$ cat config.mk
export PLATFORM = asap7
export DESIGN_NAME = uart_rx
export DESIGN_NICKNAME = d
export VERILOG_FILES = /design/src/rtl/uart_pkg.sv /design/src/rtl/bit_sync.sv /design/src/rtl/uart_rx.sv
export SDC_FILE = /design/constraint.sdc
export NUM_CORES = 1
export LEC_CHECK = 0
export BUFFER_PORTS_ARGS = -buffer_cell BUFx3_ASAP7_75t_R
export CAP_MARGIN = 40
export CORE_ASPECT_RATIO = 1.75
export CORE_MARGIN = 2.5
export CORE_UTILIZATION = 55
export CORNER = TC
export DETAILED_ROUTE_END_ITERATION = 8
export GPL_ROUTABILITY_DRIVEN = 0
export PLACE_DENSITY = 0.76
export SYNTH_ARGS = -nofsm -noshare
export SYNTH_HDL_FRONTEND = slang
export SYNTH_SLANG_ARGS = --single-unit
$ cat constraint.sdc
# times in ps, capacitances in fF
create_clock -name clk -period 300 [get_ports clk]
set_clock_uncertainty 5 [all_clocks]
set_input_delay 60 -clock clk [delete_from_list [all_inputs] [get_ports clk]]
set_output_delay 60 -clock clk [all_outputs]
set_load 5 [all_outputs]
$ cat src/rtl/uart_pkg.sv
// Shared UART definitions: receiver state encoding, oversampling default and sample-tick positions.
// Pure declarations, no latency; the receiver has no backpressure.
package uart_pkg;

   typedef enum logic [2:0] {
      ST_IDLE,
      ST_START,
      ST_DATA,
      ST_STOP,
      ST_WAIT_HIGH
   } uart_state_t;

   localparam int OVERSAMPLE_DEF = 16;

   // Mid-bit samples for the majority vote, and the last tick of a bit period
   localparam int TICK_S0   = 7;
   localparam int TICK_S1   = 8;
   localparam int TICK_S2   = 9;
   localparam int TICK_LAST = 15;

   function automatic logic majority3(input logic a, input logic b, input logic c);
      return (a & b) | (a & c) | (b & c);
   endfunction

endpackage

$ cat src/rtl/bit_sync.sv
// Two-flop synchronizer for one asynchronous bit; reset value is a parameter.
// Latency two clk; no backpressure.
module bit_sync #(
   parameter logic RESET_VAL = 1'b1
) (
   input  logic clk,
   input  logic reset_n,
   input  logic d,
   output logic q
);

   logic meta;

   always_ff @(posedge clk or negedge reset_n) begin
      if (!reset_n) begin
         meta <= RESET_VAL;
         q    <= RESET_VAL;
      end else begin
         meta <= d;
         q    <= meta;
      end
   end

endmodule

$ cat src/rtl/uart_rx.sv
// Oversampling UART receiver (8N1 by default) with majority-vote bit sampling, framing/break detection.
// data_strobe one clk after the stop-bit mid-sample tick; no backpressure, a new byte overwrites data.
module uart_rx
   import uart_pkg::*;
#(
   parameter int OVERSAMPLE = OVERSAMPLE_DEF,
   parameter int DATA_BITS  = 8
) (
   input  logic                 clk,
   input  logic                 reset_n,
   input  logic                 baud_x16,
   input  logic                 serial,
   output logic [DATA_BITS-1:0] data,
   output logic                 data_strobe,
   output logic                 framing_error,
   output logic                 break_detect,
   output logic                 busy
);

   localparam int TW = $clog2(OVERSAMPLE);
   localparam int IW = (DATA_BITS > 1) ? $clog2(DATA_BITS) : 1;

   localparam logic [TW-1:0] T_S0   = TW'(TICK_S0);
   localparam logic [TW-1:0] T_S1   = TW'(TICK_S1);
   localparam logic [TW-1:0] T_S2   = TW'(TICK_S2);
   localparam logic [TW-1:0] T_LAST = (OVERSAMPLE == OVERSAMPLE_DEF) ? TW'(TICK_LAST)
                                                                     : TW'(OVERSAMPLE - 1);
   localparam logic [IW-1:0] IDX_LAST = IW'(DATA_BITS - 1);

   uart_state_t          state;
   logic [TW-1:0]        tick;
   logic [TW-1:0]        tick_nxt;
   logic                 tick_last;
   logic [IW-1:0]        idx;
   logic [DATA_BITS-1:0] shreg;
   logic                 samp0;
   logic                 samp1;
   logic                 rx;
   logic                 maj;

   bit_sync #(
      .RESET_VAL (1'b1)
   ) u_sync (
      .clk     (clk),
      .reset_n (reset_n),
      .d       (serial),
      .q       (rx)
   );

   // The third vote is the live synchronized line at the mid-sample tick
   assign maj       = majority3(samp0, samp1, rx);
   assign tick_last = (tick == T_LAST);
   assign tick_nxt  = tick_last ? '0 : tick + 1'b1;

   always_ff @(posedge clk or negedge reset_n) begin
      if (!reset_n) begin
         state         <= ST_IDLE;
         tick          <= '0;
         idx           <= '0;
         shreg         <= '0;
         samp0         <= 1'b0;
         samp1         <= 1'b0;
         data          <= '0;
         data_strobe   <= 1'b0;
         framing_error <= 1'b0;
         break_detect  <= 1'b0;
         busy          <= 1'b0;
      end else begin
         data_strobe   <= 1'b0;
         framing_error <= 1'b0;
         break_detect  <= 1'b0;

         if (baud_x16) begin
            if (tick == T_S0) samp0 <= rx;
            if (tick == T_S1) samp1 <= rx;

            case (state)
               ST_IDLE: begin
                  tick <= '0;
                  if (!rx) begin
                     state <= ST_START;
                     busy  <= 1'b1;
                     shreg <= '0;
                  end
               end

               ST_START: begin
                  tick <= tick_nxt;
                  if (tick == T_S2 && maj) begin
                     // Line recovered before mid-bit: treat as a glitch
                     state <= ST_IDLE;
                     busy  <= 1'b0;
                     tick  <= '0;
                  end else if (tick_last) begin
                     state <= ST_DATA;
                     idx   <= '0;
                  end
               end

               ST_DATA: begin
                  tick <= tick_nxt;
                  if (tick == T_S2) shreg[idx] <= maj;
                  if (tick_last) begin
                     if (idx == IDX_LAST) state <= ST_STOP;
                     else                 idx   <= idx + 1'b1;
                  end
               end

               ST_STOP: begin
                  tick <= tick_nxt;
                  if (tick == T_S2) begin
                     tick <= '0;
                     if (maj) begin
                        data        <= shreg;
                        data_strobe <= 1'b1;
                        state       <= ST_IDLE;
                        busy        <= 1'b0;
                     end else begin
                        framing_error <= 1'b1;
                        break_detect  <= (shreg == '0);
                        state         <= ST_WAIT_HIGH;
                     end
                  end
               end

               ST_WAIT_HIGH: begin
                  tick <= '0;
                  if (rx) begin
                     state <= ST_IDLE;
                     busy  <= 1'b0;
                  end
               end

               default: begin
                  state <= ST_IDLE;
                  busy  <= 1'b0;
                  tick  <= '0;
               end
            endcase
         end
      end
   end

endmodule

$ cat asap7_excerpts/config.mk
# Excerpt of asap7/config.mk
# A value set with ?= is a default, which the design's own settings replace.
export DONT_USE_CELLS          = *x1p*_ASAP7* *xp*_ASAP7*
export DONT_USE_CELLS          += SDF* ICG*
export PLACE_DENSITY ?= 0.60
export MIN_ROUTING_LAYER       ?= M2
export MIN_CLK_ROUTING_LAYER   ?= M4
export MAX_ROUTING_LAYER       ?= M7
$ cat asap7_excerpts/tech.lef
# Excerpt of asap7/lef/asap7_tech_1x_201209.lef
LAYER M2
  TYPE ROUTING ;
  DIRECTION HORIZONTAL ;
  WIDTH 0.018 ;
  PITCH 0.045 0.036 ;
END M2
LAYER M3
  TYPE ROUTING ;
  DIRECTION VERTICAL ;
  PITCH 0.036 ;
  WIDTH 0.018 ;
END M3
LAYER M4
  TYPE ROUTING ;
  DIRECTION HORIZONTAL ;
  PITCH 0.048 ;
  WIDTH 0.024 ;
END M4
LAYER M5
  TYPE ROUTING ;
  DIRECTION VERTICAL ;
  PITCH 0.048 ;
  WIDTH 0.024 ;
END M5
LAYER M6
  TYPE ROUTING ;
  DIRECTION HORIZONTAL ;
  PITCH 0.064 ;
  WIDTH 0.032 ;
END M6
LAYER M7
  TYPE ROUTING ;
  DIRECTION VERTICAL ;
  PITCH 0.064 ;
  WIDTH 0.032 ;
  TYPE ROUTING ;
  DIRECTION VERTICAL ;
END M7
# Excerpt of asap7/lef/asap7sc7p5t_28_R_1x_220121a.lef
SITE asap7sc7p5t
  CLASS CORE ;
  SIZE 0.054 BY 0.270 ;
END asap7sc7p5t
$ cat asap7_excerpts/setRC.tcl
# Excerpt of asap7/setRC.tcl
# Resistance in kohm and capacitance in fF, per um of wire. Final timing uses extracted values instead.
set_layer_rc -layer M2 -resistance 4.62311E-02 -capacitance 1.84542E-01
set_layer_rc -layer M3 -resistance 3.63251E-02 -capacitance 1.53955E-01
set_layer_rc -layer M4 -resistance 2.03083E-02 -capacitance 1.89434E-01
set_layer_rc -layer M5 -resistance 1.93005E-02 -capacitance 1.71593E-01
set_layer_rc -layer M6 -resistance 1.18619E-02 -capacitance 1.76146E-01
set_layer_rc -layer M7 -resistance 1.25311E-02 -capacitance 1.47030E-01
set_wire_rc -signal -resistance 3.23151E-02 -capacitance 1.73323E-01
set_wire_rc -clock -resistance 5.13971E-02 -capacitance 1.44549E-01
$ cat asap7_excerpts/cells.lib
/* An excerpt, not the whole library; the values are those that the flow read. It holds, for a
   selection of cell families, the type with the most instances after synthesis of the first run. It
   also covers part of the worst setup path after synthesis of the first run. Some of that path's
   arcs have their delay table, with only the index points near the path's slews and loads. Where
   several tables fit an arc's edges, the slowest sets its delay; tables that set no delay on this
   path are left out. Units and nominal conditions, the same in each file, are given once.
   Everything else is left out. */
/* asap7/lib/NLDM/asap7sc7p5t_AO_RVT_TT_nldm_211120.lib.gz */
library (asap7sc7p5t_AO_RVT_TT_nldm_211120) {
  delay_model : table_lookup;
  capacitive_load_unit (1,ff);
  leakage_power_unit : "1pW";
  time_unit : "1ps";
  voltage_unit : "1V";
  nom_temperature : 25;
  nom_voltage : 0.7;
  operating_conditions (PVT_0P7V_25C) {
    process : 1;
    temperature : 25;
    voltage : 0.7;
  }
  lu_table_template (delay_template_7x7_x1) {
    variable_1 : input_net_transition;
    variable_2 : total_output_net_capacitance;
  }
  cell (AO21x1_ASAP7_75t_R) {
    area : 0.08748;
    leakage_power () {
      value : 121.333;
    }
    pin (Y) {
      direction : output;
      function : "(A1 * A2) + (B)";
      max_capacitance : 46.08;
    }
    pin (A1) {
      direction : input;
      capacitance : 0.556025;
      rise_capacitance : 0.556025;
      fall_capacitance : 0.547479;
    }
    pin (A2) {
      direction : input;
      capacitance : 0.57002;
      rise_capacitance : 0.57002;
      fall_capacitance : 0.56961;
    }
    pin (B) {
      direction : input;
      capacitance : 0.570737;
      rise_capacitance : 0.56451;
      fall_capacitance : 0.570737;
    }
  }
  cell (AO32x1_ASAP7_75t_R) {
    area : 0.11664;
    pin (Y) {
      direction : output;
      function : "(A1 * A2 * A3) + (B1 * B2)";
      max_capacitance : 46.08;
      timing () {
        related_pin : "A3";
        timing_sense : positive_unate;
        timing_type : combinational;
        when : "(A1 * A2 * B1 * !B2)";
        cell_rise (delay_template_7x7_x1) {
          index_1 ("5, 10, 20");
          index_2 ("0.72, 1.44");
          values ( \
            "23.019, 26.7841", \
            "24.0355, 27.7982", \
            "25.7983, 29.5538" \
          );
        }
      }
    }
    pin (A1) {
      direction : input;
      capacitance : 0.502399;
      rise_capacitance : 0.498511;
      fall_capacitance : 0.502399;
    }
    pin (A2) {
      direction : input;
      capacitance : 0.416872;
      rise_capacitance : 0.416872;
      fall_capacitance : 0.413182;
    }
    pin (A3) {
      direction : input;
      capacitance : 0.465327;
      rise_capacitance : 0.465327;
      fall_capacitance : 0.461051;
    }
    pin (B1) {
      direction : input;
      capacitance : 0.443051;
      rise_capacitance : 0.443051;
      fall_capacitance : 0.443037;
    }
    pin (B2) {
      direction : input;
      capacitance : 0.401133;
      rise_capacitance : 0.401133;
      fall_capacitance : 0.395474;
    }
  }
}
/* asap7/lib/NLDM/asap7sc7p5t_INVBUF_RVT_TT_nldm_220122.lib.gz */
library (asap7sc7p5t_INVBUF_RVT_TT_nldm_211120) {
  lu_table_template (delay_template_7x7_x1) {
    variable_1 : input_net_transition;
    variable_2 : total_output_net_capacitance;
  }
  cell (BUFx6f_ASAP7_75t_R) {
    area : 0.1458;
    pin (Y) {
      direction : output;
      function : "A";
      max_capacitance : 184.32;
      timing () {
        related_pin : "A";
        timing_sense : positive_unate;
        timing_type : combinational;
        cell_rise (delay_template_7x7_x1) {
          index_1 ("10, 20");
          index_2 ("5.76, 11.52");
          values ( \
            "18.8364, 23.095", \
            "22.1322, 26.3731" \
          );
        }
      }
    }
    pin (A) {
      direction : input;
      capacitance : 1.20287;
      rise_capacitance : 1.20169;
      fall_capacitance : 1.20287;
    }
  }
  cell (INVx1_ASAP7_75t_R) {
    area : 0.04374;
    leakage_power () {
      value : 51.1588;
    }
    pin (Y) {
      direction : output;
      function : "!A";
      max_capacitance : 46.08;
      timing () {
        related_pin : "A";
        timing_sense : negative_unate;
        timing_type : combinational;
        cell_rise (delay_template_7x7_x1) {
          index_1 ("40, 80, 160");
          index_2 ("0.72, 1.44, 2.88");
          values ( \
            "15.6899, 20.6986, 28.2361", \
            "21.0838, 28.1233, 38.7407", \
            "28.5652, 38.3047, 53.061" \
          );
        }
      }
    }
    pin (A) {
      direction : input;
      capacitance : 0.619928;
      rise_capacitance : 0.619928;
      fall_capacitance : 0.619647;
    }
  }
}
/* asap7/lib/NLDM/asap7sc7p5t_OA_RVT_TT_nldm_211120.lib.gz */
library (asap7sc7p5t_OA_RVT_TT_nldm_211120) {
  lu_table_template (delay_template_7x7_x1) {
    variable_1 : input_net_transition;
    variable_2 : total_output_net_capacitance;
  }
  cell (OA211x2_ASAP7_75t_R) {
    area : 0.11664;
    pin (Y) {
      direction : output;
      function : "(A1 * B * C) + (A2 * B * C)";
      max_capacitance : 92.16;
      timing () {
        related_pin : "A2";
        timing_sense : positive_unate;
        timing_type : combinational;
        cell_rise (delay_template_7x7_x1) {
          index_1 ("5, 10, 20, 40");
          index_2 ("1.44, 2.88");
          values ( \
            "25.6202, 29.7488", \
            "26.9436, 31.0814", \
            "29.9906, 34.1595", \
            "35.6082, 39.7212" \
          );
        }
      }
    }
    pin (A1) {
      direction : input;
      capacitance : 0.488092;
      rise_capacitance : 0.483123;
      fall_capacitance : 0.488092;
    }
    pin (A2) {
      direction : input;
      capacitance : 0.516908;
      rise_capacitance : 0.516651;
      fall_capacitance : 0.516908;
    }
    pin (B) {
      direction : input;
      capacitance : 0.393812;
      rise_capacitance : 0.393812;
      fall_capacitance : 0.387549;
    }
    pin (C) {
      direction : input;
      capacitance : 0.404454;
      rise_capacitance : 0.404454;
      fall_capacitance : 0.395856;
    }
  }
}
/* asap7/lib/NLDM/asap7sc7p5t_SEQ_RVT_TT_nldm_220123.lib */
library (asap7sc7p5t_SEQ_RVT_TT_nldm_220123) {
  lu_table_template (delay_template_7x7) {
    variable_1 : input_net_transition;
    variable_2 : total_output_net_capacitance;
  }
  cell (DFFASRHQNx1_ASAP7_75t_R) {
    area : 0.37908;
    leakage_power () {
      value : 288.555;
    }
    pin (QN) {
      direction : output;
      function : "IQN";
      max_capacitance : 46.08;
      timing () {
        related_pin : "CLK";
        timing_sense : non_unate;
        timing_type : rising_edge;
        cell_fall (delay_template_7x7) {
          index_1 ("5, 10");
          index_2 ("2.88, 5.76, 11.52");
          values ( \
            "67.2161, 80.6453, 102.26", \
            "68.9454, 82.3745, 103.994" \
          );
        }
      }
    }
    pin (CLK) {
      direction : input;
      capacitance : 0.462899;
      rise_capacitance : 0.462899;
      fall_capacitance : 0.461096;
    }
    pin (D) {
      direction : input;
      capacitance : 0.561679;
      rise_capacitance : 0.561679;
      fall_capacitance : 0.558755;
    }
    pin (RESETN) {
      direction : input;
      capacitance : 0.73979;
      rise_capacitance : 0.73979;
      fall_capacitance : 0.737324;
    }
    pin (SETN) {
      direction : input;
      capacitance : 1.07945;
      rise_capacitance : 1.07724;
      fall_capacitance : 1.07945;
    }
    ff (IQN,IQNN) {
      clear : "!SETN";
      clocked_on : "CLK";
      next_state : "!D";
      preset : "!RESETN";
    }
  }
}
/* asap7/lib/NLDM/asap7sc7p5t_SIMPLE_RVT_TT_nldm_211120.lib.gz */
library (asap7sc7p5t_SIMPLE_RVT_TT_nldm_211120) {
  lu_table_template (delay_template_7x7_x1) {
    variable_1 : input_net_transition;
    variable_2 : total_output_net_capacitance;
  }
  cell (AND3x1_ASAP7_75t_R) {
    area : 0.08748;
    leakage_power () {
      value : 100.76;
    }
    pin (Y) {
      direction : output;
      function : "(A * B * C)";
      max_capacitance : 46.08;
    }
    pin (A) {
      direction : input;
      capacitance : 0.589755;
      rise_capacitance : 0.589102;
      fall_capacitance : 0.589755;
    }
    pin (B) {
      direction : input;
      capacitance : 0.553015;
      rise_capacitance : 0.553015;
      fall_capacitance : 0.541101;
    }
    pin (C) {
      direction : input;
      capacitance : 0.55229;
      rise_capacitance : 0.55229;
      fall_capacitance : 0.539277;
    }
  }
  cell (AND5x1_ASAP7_75t_R) {
    area : 0.11664;
    pin (Y) {
      direction : output;
      function : "(A * B * C * D * E)";
      max_capacitance : 368.64;
      timing () {
        related_pin : "B";
        timing_sense : positive_unate;
        timing_type : combinational;
        cell_rise (delay_template_7x7_x1) {
          index_1 ("20, 40, 80");
          index_2 ("5.76, 11.52");
          values ( \
            "60.5569, 84.0896", \
            "64.9931, 88.5397", \
            "72.3526, 96.1181" \
          );
        }
      }
    }
    pin (A) {
      direction : input;
      capacitance : 0.515454;
      rise_capacitance : 0.513543;
      fall_capacitance : 0.515454;
    }
    pin (B) {
      direction : input;
      capacitance : 0.467662;
      rise_capacitance : 0.467662;
      fall_capacitance : 0.45698;
    }
    pin (C) {
      direction : input;
      capacitance : 0.466734;
      rise_capacitance : 0.466734;
      fall_capacitance : 0.454886;
    }
    pin (D) {
      direction : input;
      capacitance : 0.468173;
      rise_capacitance : 0.468173;
      fall_capacitance : 0.455267;
    }
    pin (E) {
      direction : input;
      capacitance : 0.505024;
      rise_capacitance : 0.505024;
      fall_capacitance : 0.491115;
    }
  }
  cell (NAND2x1_ASAP7_75t_R) {
    area : 0.08748;
    leakage_power () {
      value : 91.2355;
    }
    pin (Y) {
      direction : output;
      function : "(!A) + (!B)";
      max_capacitance : 46.08;
    }
    pin (A) {
      direction : input;
      capacitance : 0.990183;
      rise_capacitance : 0.990183;
      fall_capacitance : 0.953971;
    }
    pin (B) {
      direction : input;
      capacitance : 0.990331;
      rise_capacitance : 0.988843;
      fall_capacitance : 0.990331;
    }
  }
}
---- Cells and area after synthesis of the first run, for the excerpt's cell types ----
cells by type
  cell                           number  area of all instances (µm²)
  DFFASRHQNx1                    34      12.889
  INVx1                          28      1.225
  AO21x1                         16      1.400
  NAND2x1                        16      1.400
  AND3x1                         13      1.137
  BUFx6f                         4       0.583
  AND5x1                         3       0.350
  AO32x1                         2       0.233
  OA211x2                        2       0.233
  types not in the excerpt (24)  88      9.069
  all cells                      206     28.518

---- Slew, load and delay along the worst setup path after synthesis of the first run ----
Ideal clock, no wire load.
launch
  path kind ............................... reg-to-reg
  clock arrival at the launching flip-flop .. 0.0 ps
arc by arc
  cell         arc        edges         slew at the input (ps)  load (fF)  arc delay (ps)  output arrival (ps)
  DFFASRHQNx1  CLK -> QN  rise -> fall  0.0                     3.22       67.1            67.1
  INVx1        A -> Y     fall -> rise  40.3                    2.64       27.0            94.1
  AND5x1       B -> Y     rise -> rise  32.2                    0.52       41.8            135.9
  OA211x2      A2 -> Y    rise -> rise  15.2                    1.20       27.8            163.8
  BUFx6f       A -> Y     rise -> rise  13.3                    9.53       22.7            186.5
  AND3x4       C -> Y     rise -> rise  18.3                    4.39       33.1            219.6
  AO32x1       A3 -> Y    rise -> rise  18.0                    0.56       24.6            244.2
end of the path
  data arrival time ....................... 244.2 ps
  required time ........................... 273.5 ps
  slack ................................... 29.3 ps

==> qor.csv, run 1 <==
stage;metric;value;unit
die;die_x;10.44;um
worst_hold_path;hold_path.class;in2async;
routing;vias_per_cell;5.857;
timing;timing.final.crit_share;92.90;%
worst_setup_path;cp-end-kind;flip-flop;
clock_network;cts_buffers;5;
routing;ant_nets;0;
synth;synth_area_per_cell;0.1384;um^2
timing;finalHoldViolCount;0;
synth;synthTopCellsByArea;DFFASRHQNx1 (45%), AO21x1 (4.9%), NAND2x1 (4.9%), INVx1 (4.3%), OA21x2 (4.3%);
worst_setup_path;crit_arrival;310;ps
power;powerDensity;19470;nW/um^2
die;coreArea;49.57;um^2
synth;synth_top_area_cell;DFFASRHQNx1;
die;die_h;14.53;um
final_layout;area_delta_synth_final;17.33;%
placed_design;dp_hpwl;418.4;um
synth;synth_cell_types;33;
final_layout;layout.cells.most_common_list;DFFASRHQNx1 (34), TIEHIx1 (34), INVx1 (28);
final_layout;drive_gt1_share;27.31;%
die;initial_utilization;57.53;%
die;placementRows;34;
outcome;status;finished clean;
worst_setup_path;r2r_cells;5;
placed_design;placedCellCount;319;
final_layout;ff_latch_area;12.89;um^2
synth;synthDominantCellAreaShare;45.19;%
final_layout;layoutNonFillerInstCount;328;
synth;netlist_instances;206;
synth;yosysSeqAreaShare;45.19;%
timing;tightestPinTransition;108.8;ps
grt;grt.busiest_layer;M3;
timing;worst_slack;21.31;ps
die;die_area;151.7;um^2
synth;synth_area;28.52;um^2
clock_network;clkSinkCount;34;
routing;wirelength;524;um
routing;drt-initial-drc-count;88;
timing;relSlewSlack;65.99;%
grt;grt_max_degree;35;
final_layout;multi_input_area;12.77;um^2
run;cap_violations;0;
power;ir_drop;9.263;mV
grt;overflow;0;
worst_setup_path;r2r_start;tick[3];
power;total_leakage_power;23.32;nW
synth;yosys_warnings;1;
worst_setup_path;worst-r2r-setup-slack;21;ps
clock_network;worstSkewPairLatency;54;ps
clock_network;path_clk_slew;34;ps
clock_network;root_buffer;BUFx2;
final_layout;final_util;67.50;%
worst_setup_path;worstPathMaxFanout;17;
timing;slew_viol_final;0;
routing;via_count;1921;
timing;fmax;3588;MHz
timing;period_minus_slack;278.7;ps
final_layout;nets;263;
final_layout;fillers;280;
clock_network;cts_setup_buffers;0;
grt;grt_use_m3;10.86;%
placed_design;dpl_worst_slack;29.17;ps
timing;final.setup.tns;0;ps
clock_network;htreeDepth;2;
routing;wl_per_cell;1.598;um
timing;setup-violations-final;0;
grt;grt_usage;4.329;%
clock_network;clockBufferDepth;2;
die;io-pin-count;16;
grt;grt_pass1_wl;857;um
synth;ys_ff_latch;34;
clock_network;cts_tree;built;
grt;grt_pass1_vias;1828;
grt;gr-usage-m4;1.260;%
worst_setup_path;startpoint_type;flip-flop;
placed_design;port_buffers;15;
worst_setup_path;criticalPathCategory;reg2reg;
timing;rsz0062_at_grt;no;
grt;grt_use_m2;6.960;%
final_layout;diodes;0;
routing;drcViolationCount;0;
routing;dr.pass1.iters;3;
worst_setup_path;required;332;ps
worst_setup_path;reg2reg_to;data[0];
per-stage QoR:
step | hold slack [ps] | area, um^2 | power [W]
2_1_floorplan | 28.33 | 29.96 | 0.0005271
5_1_grt | 4.468 | 33.46 | 0.0006774
3_3_place_gp | 43.28 | 32.78 | 0.0005804
6_report | 5.883 | 33.46 | 0.0006514
4_1_cts | 8.341 | 33.46 | 0.0006528
3_5_place_dp | 45.29 | 32.78 | 0.0005831
flip-flops by register name (all words and copies together) (netlist names):
signal / count
state: 3
framing_error: 1
data_strobe: 1
u_sync.meta: 1
break_detect: 1
busy: 1
samp1: 1
idx: 3
u_sync.q: 1
samp0: 1
tick: 4
data: 8
shreg: 8
power breakdown:
group	total, W	switching, W	internal, W
Sequential	0.000230	0.0000422	0.000188
Clock	0.0000714	0.0000495	0.0000219
Combinational	0.000350	0.000193	0.000157
Total	0.000651	0.000284	0.000367
metal layers:
metal	part of all wire, %	routed length (um)
M2	31	165
M7	0	0
M5	2.9	15
M3	61	320
M6	0	0
M4	4.4	23
cell type report:
| type | count | share of cell area, % |
|---|---|---|
| clock buffer | 5 | 1.089 |
| clock inverter | 3 | 0.7407 |
| inverter | 30 | 4.096 |
| multi-input combinational | 127 | 38.17 |
| sequential | 34 | 38.52 |
| tap | 68 | 5.926 |
| tie | 34 | 4.444 |
| timing repair buffer | 27 | 7.015 |
cell families after synthesis:
logic type | Yosys count | synth area share (%)
simple gates | 74 | 24.85
xor+xnor | 1 | 0.5624
buf+inv | 44 | 9.867
fa+ha+maj | 1 | 0.4601
compound gates | 51 | 18.92
other cells | 1 | 0.1534
flops | 34 | 45.19
worst max path at each step:
| stage | startpoint | endpoint | slack, ps | cells after the start |
|---|---|---|---|---|
| floorplan | tick[3] | shreg[3] | 29 | 6 |
| global placement | tick[3] | data[7] | 32 | 5 |
| detailed placement | tick[3] | data[4] | 29 | 5 |
| CTS | tick[3] | data[0] | 23 | 5 |
| global route | tick[3] | data[0] | 14 | 5 |
| finish | tick[3] | data[0] | 21 | 5 |
critical path, cell delays in order (launching register included):
cell,delay (ps)
DFFASRHQNx1,80
INVx1,31
AND4x1,45
AND4x1,34
BUFx3,35
OA21x2,30
cell usage after synthesis:
cell type,number
TIEHIx1,1
AND4x1,8
AO32x1,2
NAND2x1,16
NOR3x1,2
AO21x1,16
DFFASRHQNx1,34
BUFx4f,2
AOI21x1,8
AND3x1,13
OR2x2,8
INVx1,28
AND5x1,3
BUFx3,3
NAND2x2,1
XNOR2x2,1
AO21x2,2
OA21x2,12
OAI22x1,1
BUFx6f,4
AND2x2,6
AOI211x1,1
INVx3,2
AO221x1,1
OR5x1,2
MAJx2,1
OR4x1,2
BUFx2,5
OAI21x1,6
OR3x1,5
AND3x4,1
OA211x2,2
NOR2x1,7
what timing repair did:
item	4_1_cts	5_1_grt
hold buffers	1	0
endpoints found under the hold margin	1	0
gates resized for setup	0	0
Power figures use the tool's default switching activity.
==> inputs of run 2 (changes only) <==
--- a/config.mk
+++ b/config.mk
@@ -5,6 +5,7 @@
 export SDC_FILE = /design/constraint.sdc
 export NUM_CORES = 1
 export LEC_CHECK = 0
+export ABC_AREA = 1
 export BUFFER_PORTS_ARGS = -buffer_cell BUFx3_ASAP7_75t_R
 export CAP_MARGIN = 40
 export CORE_ASPECT_RATIO = 1.75
==> run 2 against run 1 <==
Effect of this change:
- final cell count rose by 9.5%
- via count rose by 1.4%
- synthesized cell count rose by 12%
- register-to-register slack got worse by 4 ps
- clock power rose by 30%
- global-route usage shrank 0.20 points
- wire length fell by 5.3%
- worst hold slack improved by 3.4 ps
- sequential cell count did not move
- design area is 7.1% higher
- setup slack worse by 4.2 ps
- critical endpoint is now idx[0]
- largest cell class is now multi-input combinational cells
==> qor.csv, run 2 <==
stage;metric;value;unit;change
final_layout;final_util;68.85;%;was 67.50%
grt;grt_usage;4.134;%;was 4.329%
worst_setup_path;reg2reg_to;idx[0];;was data[0]
timing;hold_ws;9.249;ps;was 5.883 ps
timing;relSlewSlack;66.64;%;was 65.99%
final_layout;multi_input_area;13.92;um^2;was 12.77 um^2
timing;final.setup.tns;0;ps;unchanged
grt;grt_pass1_vias;1848;;was 1828
clock_network;clockBufferDepth;2;;unchanged
final_layout;layout_commonest_cell;INVx1;;
worst_setup_path;cp-end-kind;flip-flop;;unchanged
die;initial_utilization;57.81;%;was 57.53%
worst_setup_path;crit_arrival;313;ps;was 310 ps
synth;yosysMostFrequentCell;INVx1;;was DFFASRHQNx1
timing;tightestPinTransition;106.8;ps;was 108.8 ps
die;die_h;14.78;um;was 14.53 um
power;total_leakage_power;26.36;nW;was 23.32 nW
clock_network;path_clk_slew;31;ps;was 34 ps
power;powerDensity;11450;nW/um^2;was 19470 nW/um^2
clock_network;cts_resized;0;;unchanged
timing;period_minus_slack;282.9;ps;was 278.7 ps
synth;synthDominantCellAreaShare;42.83;%;was 45.19%
final_layout;nets;292;;was 263
final_layout;final_area;35.84;um^2;was 33.46 um^2
routing;wl_per_cell;1.382;um;was 1.598 um
run;cap_violations;0;;unchanged
clock_network;htreeDepth;2;;unchanged
synth;synth_area;30.09;um^2;was 28.52 um^2
clock_network;cts_buffers;5;;unchanged
worst_setup_path;r2r_cells;7;;was 5
die;die_x;10.59;um;was 10.44 um
worst_setup_path;worstPathMaxFanout;5;;was 17
placed_design;dp_hpwl;410.1;um;was 418.4 um
final_layout;fillers;310;;was 280
worst_setup_path;criticalPathCategory;reg2reg;;unchanged
timing;fmax;3535;MHz;was 3588 MHz
synth;synthTopCellsByCount;INVx1 (47), OAI21x1 (35), DFFASRHQNx1 (34);;was DFFASRHQNx1 (34), INVx1 (28), AO21x1 (16), NAND2x1 (16), AND3x1 (13)
timing;rsz0062_at_grt;no;;unchanged
routing;dr.pass1.iters;2;;was 3
die;placementRows;35;;was 34
timing;slew_viol_final;0;;unchanged
worst_setup_path;startpoint;state[2];;was tick[3]
worst_setup_path;r2r_start;state[2];;was tick[3]
final_layout;diodes;0;;unchanged
die;coreArea;52.05;um^2;was 49.57 um^2
routing;vias_per_cell;5.423;;was 5.857
clock_network;root_buffer;BUFx2;;unchanged
worst_setup_path;worst-r2r-setup-slack;17;ps;was 21 ps
die;die_area;156.6;um^2;was 151.7 um^2
synth;netlist_instances;230;;was 206
final_layout;drive_gt1_share;17.30;%;was 27.31%
power;power;0.0004102;W;was 0.0006514 W
clock_network;cts_hold_buf;1;;unchanged
worst_hold_path;hold_path.class;in2async;;unchanged
worst_setup_path;startpoint_type;flip-flop;;unchanged
placed_design;port_buffers;15;;unchanged
synth;synthTopCellsByArea;DFFASRHQNx1 (43%), OAI21x1 (14%), NAND2x1 (8.4%), NOR2x1 (7.0%), INVx1 (6.8%);;was DFFASRHQNx1 (45%), AO21x1 (4.9%), NAND2x1 (4.9%), INVx1 (4.3%), OA21x2 (4.3%)
clock_network;worstSkewPairLatency;51;ps;was 54 ps
clock_network;cts_tree;built;;unchanged
worst_setup_path;required;330;ps;was 332 ps
grt;overflow;0;;unchanged
clock_network;clkSinkCount;34;;unchanged
synth;yosys_warnings;1;;unchanged
synth;synthFlopType;DFFASRHQNx1;;unchanged
timing;timing.final.crit_share;94.30;%;was 92.90%
synth;synth_top_area_cell;DFFASRHQNx1;;unchanged
placed_design;placed_cell_area;34.88;um^2;was 32.78 um^2
outcome;status;finished clean;;unchanged
routing;ant_nets;0;;unchanged
clock_network;cts_setup_buffers;0;;unchanged
grt;grt_pass1_wl;836;um;was 857 um
final_layout;area_delta_synth_final;19.09;%;was 17.33%
synth;synth_area_per_cell;0.1308;um^2;was 0.1384 um^2
routing;drt-initial-drc-count;49;;was 88
routing;wirelength;496;um;was 524 um
die;io-pin-count;16;;unchanged
final_layout;biggestRegsByFlops;data (8), shreg (8), tick (4);;unchanged
synth;ys_async_sr_fraction;100.0;%;unchanged
power;ir_drop;7.231;mV;was 9.263 mV
timing;setup-violations-final;0;;unchanged
final_layout;ff_latch_area;12.89;um^2;unchanged
synth;synth_cell_types;24;;was 33
synth;ys_ff_latch;34;;unchanged
routing;via_count;1947;;was 1921
routing;drcViolationCount;0;;unchanged
grt;grt_max_degree;35;;unchanged
final_layout;layout.cells.most_common_list;INVx1 (47), OAI21x1 (35), DFFASRHQNx1 (34), TIEHIx1 (34), NAND2x1 (29);;was DFFASRHQNx1 (34), TIEHIx1 (34), INVx1 (28)
synth;yosysSeqAreaShare;42.83;%;was 45.19%
timing;finalHoldViolCount;0;;unchanged
==> run 2: cell types whose count changed after synthesis, sizes merged, moves of 7 or more <==
cell | before | now
OAI21 | 6 | 35
INV | 30 | 48
NOR2 | 7 | 25
AO21 | 18 | 5
NAND2 | 17 | 30
OA21 | 12 | 1
OR2 | 8 | 1
==> run 2: report_power, final <==
group	switching [W]	total, W	internal [W]
Clock	0.0000428	0.0000930	0.0000502
Combinational	0.000123	0.000196	0.0000734
Sequential	0.0000142	0.000121	0.000107
==> run 2: kinds of logic (layout without fill, tap and decap cells) <==
logic type / Yosys count / count (layout) / share of synthesized area, %
AO/OA/AOI/OAI: 46 / 46 / 17.59
buffers and inverters: 57 / 83 / 10.76
flip-flops: 34 / 34 / 42.83
other: 1 / 34 / 0.1453
AND/OR/NAND/NOR: 92 / 92 / 28.68
==> run 2: through the flow <==
stage          setup slack (ps)  instances
6_report                  17.10        359
5_1_grt                   3.121        359
4_1_cts                   18.03        359
3_5_place_dp              22.07        350
3_3_place_gp              22.24        350
2_1_floorplan             16.55        263
==> run 2: cell type report <==
type,instances,share of cell area [%]
tie cells,34,4.150
repair buffers,27,6.713
multi-input cells,138,38.85
well taps,70,5.696
inverters,48,6.143
flip-flops and latches,34,35.96
clock buffers,8,2.482
==> run 2: worst max path at each step <==
stage / endpoint / cells after the start / slack, ps
2_1_floorplan: shreg[3] / 7 / 17
4_1_cts: idx[0] / 7 / 18
5_1_grt: idx[0] / 7 / 3
6_report: idx[0] / 7 / 17
3_5_place_dp: state[0] / 8 / 22
3_3_place_gp: shreg[7] / 7 / 22
==> run 2: critical path: stages, from the launching register on <==
cell	delay (ps)
DFFASRHQNx1	83
NAND2x2	29
NOR2x1	28
AND2x2	40
NOR2x1	18
NOR2x1	28
NOR2x1	15
AO21x1	18
==> run 2: routing by layer <==
metal	global-route usage (%)	part of all wire [%]	wire, um	vias up
M5	1.161	1.6	8	0
M2	7.167	33	163	1097
M3	10.17	60	299	49
M7	0	0	0	-
M6	0	0	0	0
M4	1.161	4.8	24	11
M1	-	-	-	790
